**src/rtl/least_recently_used_4_elmt.sv**
```systemverilog
// LRU tracker for a 4-entry set: keeps a full recency list, presents the LRU index as victim.
// Latency: a touch at edge N is visible on index_o after edge N; index_o decodes registered state only.
// Backpressure: none; access or update completes in the same cycle, access has priority over update.
module least_recently_used_4_elmt (
  input  logic       clk,
  input  logic       rst,
  input  logic [1:0] index_i,
  input  logic       access,
  input  logic       update,
  output logic [1:0] index_o
);

  // rank_q[0] is the LRU element, rank_q[3] the MRU element; always a permutation of 0..3.
  logic [3:0][1:0] rank_q;
  logic [3:0][1:0] rank_d;

  logic       touch_en;
  logic [1:0] touch_idx;
  logic [1:0] touch_pos;

  // Pick the element to promote: an explicit access wins, otherwise update refills the victim.
  always_comb begin
    touch_en  = access | update;
    touch_idx = access ? index_i : rank_q[0];
  end

  // Locate the rank currently holding the touched element (exactly one rank matches).
  always_comb begin
    touch_pos = 2'd3;
    if (rank_q[0] == touch_idx) begin
      touch_pos = 2'd0;
    end else if (rank_q[1] == touch_idx) begin
      touch_pos = 2'd1;
    end else if (rank_q[2] == touch_idx) begin
      touch_pos = 2'd2;
    end
  end

  // Ranks below the touched one keep their place, ranks above slide down, touched element goes to MRU.
  always_comb begin
    rank_d    = rank_q;
    rank_d[0] = (touch_pos > 2'd0) ? rank_q[0] : rank_q[1];
    rank_d[1] = (touch_pos > 2'd1) ? rank_q[1] : rank_q[2];
    rank_d[2] = (touch_pos > 2'd2) ? rank_q[2] : rank_q[3];
    rank_d[3] = touch_idx;
  end

  // Recency list register; reset restores the identity order and discards all history.
  always_ff @(posedge clk) begin
    if (rst) begin
      rank_q <= {2'd3, 2'd2, 2'd1, 2'd0};
    end else if (touch_en) begin
      rank_q <= rank_d;
    end
  end

  assign index_o = rank_q[0];

endmodule

```
**config.mk**
```make
export PLATFORM = ihp-sg13g2
export DESIGN_NAME = least_recently_used_4_elmt
export DESIGN_NICKNAME = d
export VERILOG_FILES = /design/src/rtl/least_recently_used_4_elmt.sv
export SDC_FILE = /design/constraint.sdc
export NUM_CORES = 1
export LEC_CHECK = 0
export BUFFER_PORTS_ARGS = -buffer_cell sg13g2_buf_4
export CAP_MARGIN = 0
export CORE_AREA = 20 20 83 86
export DETAILED_ROUTE_END_ITERATION = 10
export DIE_AREA = 0 0 103 106
export PLACE_DENSITY = 0.52
export SLEW_MARGIN = 20
export SYNTH_ARGS = -nofsm -noshare
export SYNTH_HDL_FRONTEND = slang
export SYNTH_SLANG_ARGS = --single-unit
```
**constraint.sdc**
```tcl
create_clock -name clk -period 1.5 [get_ports clk]
set_input_delay 0.075 -clock clk [delete_from_list [all_inputs] [get_ports clk]]
set_output_delay 0.075 -clock clk [all_outputs]
set_load 0.03 [all_outputs]
```
==> results of run 1 <==
==> report_power, final <==
part           switching, µW  total (µW)  internal [µW]
Sequential              22.1         339            317
Combinational           65.6         135           69.7
Clock                   47.4        87.2           39.6
Total                    135         562            426
==> cell usage in the layout, fill, tap and decap left out, drive strengths merged <==
cell    count
buf        11
dfrbpq      8
tiehi       8
nand2       7
nand3       5
inv         4
o21ai       4
a21oi       4
a221oi      4
nor2b       4
mux2        4
or2         4
xnor2       2
nor3        2
nor2        2
a22oi       2
nand2b      2
xor2        1
or3         1
a21o        1
==> how the worst min path moves through the flow <==
stage | end | start | depth (start not counted) | slack (ns)
6_report | index_o[0] | rst | 2 | 0.07
5_1_grt | index_o[1] | rst | 2 | 0.07
4_1_cts | index_o[0] | rst | 2 | 0.07
3_5_place_dp | index_o[0] | rst | 2 | 0.24
3_3_place_gp | index_o[0] | rst | 2 | 0.24
2_1_floorplan | index_o[0] | rst | 1 | 0.13
==> cell type report <==
type | count | area, µm²
timing repair buffer | 8 | 110.7
tie | 8 | 58.06
multi-input combinational | 49 | 542.5
fill | 267 | 2622
sequential | 8 | 391.9
clock buffer | 3 | 27.22
inverter | 4 | 21.77
==> cell families (layout without fill, tap and decap cells) <==
| family | after synthesis | in the layout | share of synthesized area |
|---|---|---|---|
| AOI/OAI and AO/OA | 15 | 15 | 0.1663 |
| other | 1 | 8 | 0.007313 |
| DFF | 8 | 8 | 0.3949 |
| buffers and inverters | 7 | 15 | 0.05119 |
| and+or+nand+nor | 27 | 27 | 0.2614 |
| xor gates and xnor gates | 3 | 3 | 0.04388 |
| muxes | 4 | 4 | 0.07496 |
==> cell usage after synthesis, drive strengths merged, types with 2 or more instances <==
master,instances,share of area
nor2,2,0.015
nor3,2,0.033
nand2b,2,0.024
a21oi,4,0.037
nand3,5,0.046
nand2,7,0.051
xnor2,2,0.029
mux2,4,0.075
nor2b,4,0.040
buf,3,0.029
inv,4,0.022
a22oi,2,0.022
a221oi,4,0.059
dfrbpq,8,0.39
or2,4,0.040
o21ai,4,0.037
==> metal layers <==
layer   share of wire  track usage  vias up
Metal3           0.52      0.04905        5
Metal5              0            0        -
Metal4         0.0059            0        0
Metal2           0.47      0.05471      191
Metal1              -            -      254
==> worst max-delay path, delay by kind of cell, from the launching register on <==
kind / cells / cell delay, ns
multiplexers: 2 / 0.35
AND/OR/NAND/NOR: 2 / 0.20
flip-flops: 1 / 0.26
XOR/XNOR: 1 / 0.15
==> per-stage QoR <==
stage | power [µW] | utilization | area, µm² | instances
2_1_floorplan | 440.8 | - | 1043 | 72
3_3_place_gp | 477.4 | 0.2981 | 1125 | 77
3_5_place_dp | 477.5 | 0.2981 | 1125 | 77
4_1_cts | 564.4 | 0.3053 | 1152 | 80
5_1_grt | 590.3 | 0.3053 | 1152 | 80
6_report | 561.5 | 0.3053 | 1152 | 80
==> flip-flops by register name, summed over array words and instances, names as in the netlist <==
register,flops
index_o,2
rank_q,6
==> impl_metrics.ini, run 1 <==
[outcome]
status = completed

[synth]
yosysSeqAreaShare = 0.3949
synth.cell_area_um2 = 992.5
ys_seq_elements = 8
synthCells = 65
syn_avg_cell_area_um2 = 15.27
yosys_warnings = 1
synth-main-ff-cell = dfrbpq_1
synth.distinct_cells = 25

[layout]
layout.nets = 88
area_growth_syn_to_layout_pct = 16.09
drive_gt1_frac = 0.2250
antennaDiodeCount = 0

[placed_design]
pre_cts_slack_ns = 0.4144
dp_hpwl_um = 1316
numPortBuffers = 7
routabilityCongestion = 0.4586

[timing]
setup_viol = 0
drv_fanout = 0
layout_min_cycle_time_ns = 1.078
layout_setup_ws_ns = 0.4216
slew_headroom = 0.9148
worst_pin_slew_ns = 0.2137
hold_ws_ns = 0.07301
rsz0062_at_grt = false
final.setup.tns_ns = 0
hold_viol = 0
max_clock_freq_ghz = 0.9273
fin_worst_skew_ns = 0.003654
min_period_over_period = 0.7189
report.final.slew_viol_count = 0

[clock_tree]
cts_setup_buffers = 0
h-tree-depth = 1
path_clk_slew_ns = 0.05
cts-buffers-inserted = 3
clkSinkCount = 8
root_buffer = buf_2
clk_latency_ns = 0.15
cts.path.max_buffers = 2
post_cts_resized = 0
cts_tree = built
hold_buffers = 0

[floorplanning]
std_cell_rows = 16
dieWidth_um = 103
taps = 0
die_h_um = 106
fp.coreArea_um2 = 3774
dieArea_um2 = 10920
ioPinCount = 8
start_util = 0.2630

[global_route]
grt_pass1_vias = 512
antenna_found_initial = 0
gr-total-overflow = 0
gr-usage-all-layers = 0.02582
grt_max_degree = 9
grt_pass1_wl_um = 2952

[critical_path]
r2r_cells = 5
cp_slowest_cell = dfrbpq_1
reg2reg_to = rank_q[5]
cp-startpoint = index_o[1]
cp-endpoint = rank_q[5]
cp.arrival_ns = 1.12
crit_path_end_kind = register
r2r_slack_ns = 0.42
critPathLaunchType = register
cp_cell_sequence = mux2_1 > xor2_1 > nor3_2 > nor3_2 > mux2_1
crit_type = reg -> reg
max_stage_delay_ns = 0.26
crit_fanout = 7
required_ns = 1.55
reg2reg_from = index_o[1]

[min_path]
hp-class = in -> reg

[route]
drtIter0Drc = 29
dr_wl_metal3_um = 880
drt-vias-per-instance = 5.625
drt_wl_total_um = 1684
dr.pass1.iters = 4
wl_per_cell_um = 21.05
postRouteAntennaNets = 0
vias = 450
metal4_length_um = 10
drc = 0
wirelength_metal2_um = 793

[job]
drv_cap = 0

[pwr]
peakVddDrop_mv = 4.215
powerDensity_nw_per_um2 = 487.4
p_leak_uw = 0.1664
(Power assumes the default switching activity.)
==> run 2, diff against run 1 <==
- ABC_AREA: default -> 1
- PLACE_DENSITY: 0.52 -> 0.51
- clock period: 1.5 -> 0.95 ns (I/O delays scaled with it)
==> run 2 against run 1 <==
Against the previous run: the run now ends with setup timing unresolved; non-clock buffer count grew 9; flip-flop and latch count stayed put; fmax increased by 13%; clock-buffer cell count stayed put; largest cell class unchanged.
==> impl_metrics.ini, run 2 <==
[synth]
ys_seq_elements = 8
synth_top_area_frac = 0.4381
synthCells = 67
yosysMostFrequentCell = nand2_1
synth_commonest_cells = nand2_1, inv_1, dfrbpq_1
synth.cell_area_um2 = 894.5
yosysSeqAreaShare = 0.4381
ys_top_cells_by_area = dfrbpq_1, nand2_1, o21ai_1, inv_1, a21oi_1
synth_top_area_cell = dfrbpq_1
synth.distinct_cells = 18
syn_avg_cell_area_um2 = 13.35
yosys_warnings = 1
synth-main-ff-cell = dfrbpq_1

[layout]
antennaDiodeCount = 0
layout.nets = 100
design_area_um2 = 1158
largest_reg_flops = 6
drive_gt1_frac = 0.2935
area_growth_syn_to_layout_pct = 29.41
regMostFlops = rank_q
most-common-layout-cells = inv_1, nand2_2, tiehi, buf_1

[floorplanning]
std_cell_rows = 16
fp.coreArea_um2 = 3774
die_h_um = 106
ioPinCount = 8
dieWidth_um = 103
dieArea_um2 = 10920
start_util = 0.2370
taps = 0

[placed_design]
dp_hpwl_um = 1137
place_area_um2 = 1090
numPortBuffers = 7
routabilityCongestion = 0.4831

[timing]
hold_viol = 0
final.setup.tns_ns = -0.008139
report.final.slew_viol_count = 0
layout_setup_ws_ns = -0.005051
drv_fanout = 0
fin_worst_skew_ns = 0.004263
min_period_over_period = 1.005
max_clock_freq_ghz = 1.047
setup_viol = 2
rsz0062_at_grt = true
slew_headroom = 0.9421
layout_min_cycle_time_ns = 0.9551
worst_pin_slew_ns = 0.1453

[global_route]
grt_pass1_vias = 466
grt_max_degree = 8
gr-usage-all-layers = 0.02052
gr-total-overflow = 0
antenna_found_initial = 0
grt_pass1_wl_um = 2412

[pwr]
peakVddDrop_mv = 6.128
combPwrFrac = 0.239
totalPowerFinal_uw = 878.0
switching_power_uw = 203.7
p_int_uw = 674.1
seqPwrFrac = 0.608
swShare = 0.2320
powerDensity_nw_per_um2 = 758.4
p_leak_uw = 0.1665
clkPwrFrac = 0.152

[clock_tree]
hold_buffers = 0
clkSinkCount = 8
cts_tree = built
cts-buffers-inserted = 3
cts.path.max_buffers = 2
path_clk_slew_ns = 0.05
h-tree-depth = 1
root_buffer = buf_2
clk_latency_ns = 0.15

[route]
wl_per_cell_um = 14.80
drtIter0Drc = 15
drc = 0
vias = 422
dr.pass1.iters = 4
postRouteAntennaNets = 0
drt_wl_total_um = 1362
drt-vias-per-instance = 4.587

[outcome]
status = finished with violations
failed_checks = setup timing

[critical_path]
reg2reg_to = rank_q[5]
cp.arrival_ns = 0.98
crit_path_end_kind = register
required_ns = 0.98
crit_fanout = 7
r2r_slack_ns = -0.005
reg2reg_from = index_o[0]
crit_type = reg -> reg
critPathLaunchType = register
r2r_cells = 8

[min_path]
holdPathStages = 2
hp-class = in -> reg
whs_endpoint = index_o[1]
hold_start = rst

[job]
drv_cap = 0
## run 2: changes by cell type after synthesis, moves of 2 or more
cell / change
a22oi_1: -2
a221oi_1: -4
nand2_2: +4
mux2_1: -3
or2_2: -2
inv_1: +5
o21ai_1: +2
nand2_1: +5
nor3_2: -2
## run 2: worst max path at each step
stage / start / endpoint / slack (ns) / depth (start not counted)
after floorplan: index_o[0] / rank_q[4] / 0.02 / 7
after global placement: index_o[0] / rank_q[5] / -0.02 / 10
after CTS: index_o[0] / rank_q[4] / -0.02 / 8
after detailed placement: index_o[0] / rank_q[5] / -0.05 / 7
after global routing: index_o[0] / rank_q[5] / -0.08 / 10
final: index_o[0] / rank_q[5] / -0.005 / 8
## run 2: through the flow
| step | setup slack [ns] | instances | hold slack (ns) | utilization |
|---|---|---|---|---|
| final | -0.005051 | 92 | 0.03515 | 0.3067 |
| after global routing | -0.08205 | 92 | 0.01939 | 0.3067 |
| after CTS | -0.02407 | 91 | 0.02823 | 0.3000 |
| after detailed placement | -0.05114 | 87 | 0.1982 | 0.2889 |
| after global placement | -0.01541 | 87 | 0.2001 | 0.2889 |
| after floorplan | 0.02119 | 74 | 0.1002 | - |
## run 2: worst max-delay path: stages (launching register included)
cell and delay [ns]:
dfrbpq_2 0.21, inv_2 0.03, o21ai_1 0.07, buf_2 0.10
xnor2_1 0.07, a21oi_2 0.15, nand2_2 0.08, nand2_1 0.04
nand3_1 0.07
## run 2: logic make-up after synthesis
family                 Yosys count  share of synthesized area
AO/OA/AOI/OAI                   12                     0.1278
AND/OR/NAND/NOR                 31                     0.2982
XOR/XNOR                         3                    0.04868
buffers and inverters           12                    0.07911
flip-flops                       8                     0.4381
other                            1                   0.008114
## run 2: power by group through the flow
stage	Clock (µW)	Combinational [µW]	Sequential [µW]
after floorplan	0	135	533
after global placement	0	196	538
after detailed placement	0	196	537
after CTS	141	203	533
after global routing	157	236	537
final	134	210	534
## run 2: layout make-up
class                   count  area (µm²)
clock buffers               3       27.22
multi-input cells          46       442.7
flip-flops and latches      8       395.5
fillers                   269        2616
tie cells                   8       58.06
inverters                  10       56.25
repair buffers             17       177.8
## run 2: timing repair
item / 4_1_cts / 5_1_grt
setup buffers: 1 / 1
setup endpoints to repair: 4 / 6
gates resized for setup: 2 / 6
pin swaps: 6 / 8
## run 2: metal layers
| layer | wire (µm) | share of wire | track usage | vias up |
|---|---|---|---|---|
| Metal1 | - | - | - | 258 |
| Metal3 | 710 | 0.52 | 0.04115 | 2 |
| Metal2 | 646 | 0.47 | 0.04046 | 162 |
| Metal5 | 0 | 0 | 0 | - |
| Metal4 | 6 | 0.0044 | 0 | 0 |
==> run 3, diff against run 2 <==
- SETUP_SLACK_MARGIN: default -> 0.1
==> run 3 against run 2 <==
Against the previous run: the flow still finishes with violations (setup timing); clock power increased by 13%; cell area increased by 4.1%; utilization increased by 1.3 points; fmax decreased by 5.0%; die area unchanged; critical path depth unchanged; flip-flop and latch count unchanged; cell count increased by 6.5%; non-clock buffer count increased by 5; clock-buffer cell count increased by 1; sequential power about the same; combinational power increased by 7%; critical path type unchanged.
==> impl_metrics.ini, run 3 (same netlist as run 2, synthesis figures left out) <==
[outcome]
status = finished with violations
failed_checks = setup timing

[layout]
layout.nets = 105
largest_reg_flops = 6
stdcell_count = 98
final_util = 0.3192
regMostFlops = rank_q
design_area_um2 = 1205
antennaDiodeCount = 0
area_growth_syn_to_layout_pct = 34.69
most-common-layout-cells = buf_1, nand2_1, inv_1
drive_gt1_frac = 0.2449
final_common_cell = buf_1

[critical_path]
cp_cell_sequence = inv_2 > o21ai_1 > buf_2 > xnor2_1 > a21oi_2 > buf_1 > o21ai_1 > nor2_1
worst-path-buf-inv = 3
crit_type = reg -> reg
max_stage_delay_ns = 0.20
critPathLaunchType = register
cp_slowest_cell = dfrbpq_2
crit_top_cell = o21ai_1
required_ns = 0.99
cp.arrival_ns = 1.05
crit_fanout = 7
crit_family = compound AO/OA/AOI/OAI gates
crit_path_end_kind = register

[job]
drv_cap = 0

[pwr]
switching_power_uw = 215.8
p_int_uw = 696.6
clkPwrFrac = 0.167
powerDensity_nw_per_um2 = 757.4
swShare = 0.2364
peakVddDrop_mv = 3.987
seqPwrFrac = 0.587
combPwrFrac = 0.247
p_leak_uw = 0.1619

[timing]
slew_headroom = 0.9426
max_clock_freq_ghz = 0.9952
min_period_over_period = 1.058
rsz0062_at_grt = true
worst_pin_slew_ns = 0.1440
report.final.slew_viol_count = 0
drv_fanout = 0
setup_viol = 4
layout_setup_ws_ns = -0.05482
hold_viol = 0
final.setup.tns_ns = -0.07181
layout_min_cycle_time_ns = 1.005
fin_worst_skew_ns = 0.009726

[floorplanning]
start_util = 0.2370
fp.coreArea_um2 = 3774
dieArea_um2 = 10920
die_h_um = 106
std_cell_rows = 16
taps = 0
ioPinCount = 8
dieWidth_um = 103

[global_route]
gr-usage-all-layers = 0.02495
antenna_found_initial = 0
grt_max_degree = 8
grt_pass1_wl_um = 2872
gr-total-overflow = 0
grt_pass1_vias = 505

[route]
dr.pass1.iters = 2
drc = 0
drt_wl_total_um = 1566
drtIter0Drc = 9
vias = 450
postRouteAntennaNets = 0
drt-vias-per-instance = 4.592
wl_per_cell_um = 15.98

[placed_design]
pre_cts_slack_ns = -0.01048
place_area_um2 = 1129
routabilityCongestion = 0.4740
placed_cells = 91
numPortBuffers = 7
dp_hpwl_um = 1199

[clock_tree]
cts_tree = built
h-tree-depth = 1
clk_latency_ns = 0.16
hold_buffers = 0
cts-buffers-inserted = 3
root_buffer = buf_2
cts.path.max_buffers = 2
clkSinkCount = 8
path_clk_slew_ns = 0.04

[min_path]
hp-class = in -> reg
-- run 3: cell types whose count changed in the layout (fill, tap and decap cells not counted) --
cell      previous run  this run
buf_1                8        13
buf_8                0         1
dfrbpq_1             6         7
dfrbpq_2             2         1
nand2_1              7        10
nand2_2              9         6
-- run 3: final timing paths --
path / from / end / slack [ns] / depth (start not counted)
worst max-delay path: index_o[0] / rank_q[3] / -0.05 / 8
worst min register to register: rank_q[2] / index_o[0] / 0.31 / 2
worst min-delay path: rst / index_o[1] / 0.04 / 2
worst max register to register: index_o[0] / rank_q[3] / -0.05 / 8
-- run 3: what timing repair did --
action                                  in CTS  in global routing
resized for setup                            2                  1
endpoints found under the setup margin       6                  7
pin swaps                                    0                  2
setup buffers                                2                  1
-- run 3: through the flow --
stage / total power [µW] / hold WS, ns
floorplan: 671.9 / 0.1002
global placement: 743.5 / 0.2009
detailed placement: 745.7 / 0.1993
CTS: 907.7 / 0.02813
global route: 969.1 / 0.02936
finish: 912.5 / 0.03793
-- run 3: worst register-to-register path: cells and delay by family (launching register included) --
| family | cells | stage delay [ns] |
|---|---|---|
| buffers and inverters | 3 | 0.24 |
| and+or+nand+nor | 1 | 0.05 |
| AOI/OAI and AO/OA | 3 | 0.29 |
| xor gates and xnor gates | 1 | 0.10 |
| DFF | 1 | 0.20 |
-- run 3: layout make-up --
| type | instances | area (µm²) |
|---|---|---|
| clock buffer | 4 | 34.47 |
| fill | 277 | 2569 |
| inverter | 10 | 56.25 |
| multi-input combinational | 46 | 431.8 |
| sequential | 8 | 393.7 |
| tie | 8 | 58.06 |
| timing repair buffer | 22 | 230.4 |
-- run 3: metal layers --
metal,routed length [µm],track usage,share of wire
Metal5,0,0,0
Metal4,4,0,0.0026
Metal3,673,0.03950,0.43
Metal2,888,0.06391,0.57
-- run 3: power by group through the flow --
stage | registers, µW | clock network, µW | logic (µW)
6_report | 535 | 152 | 225
2_1_floorplan | 534 | 0 | 138
5_1_grt | 538 | 173 | 258
3_3_place_gp | 540 | 0 | 204
3_5_place_dp | 540 | 0 | 206
4_1_cts | 534 | 160 | 214
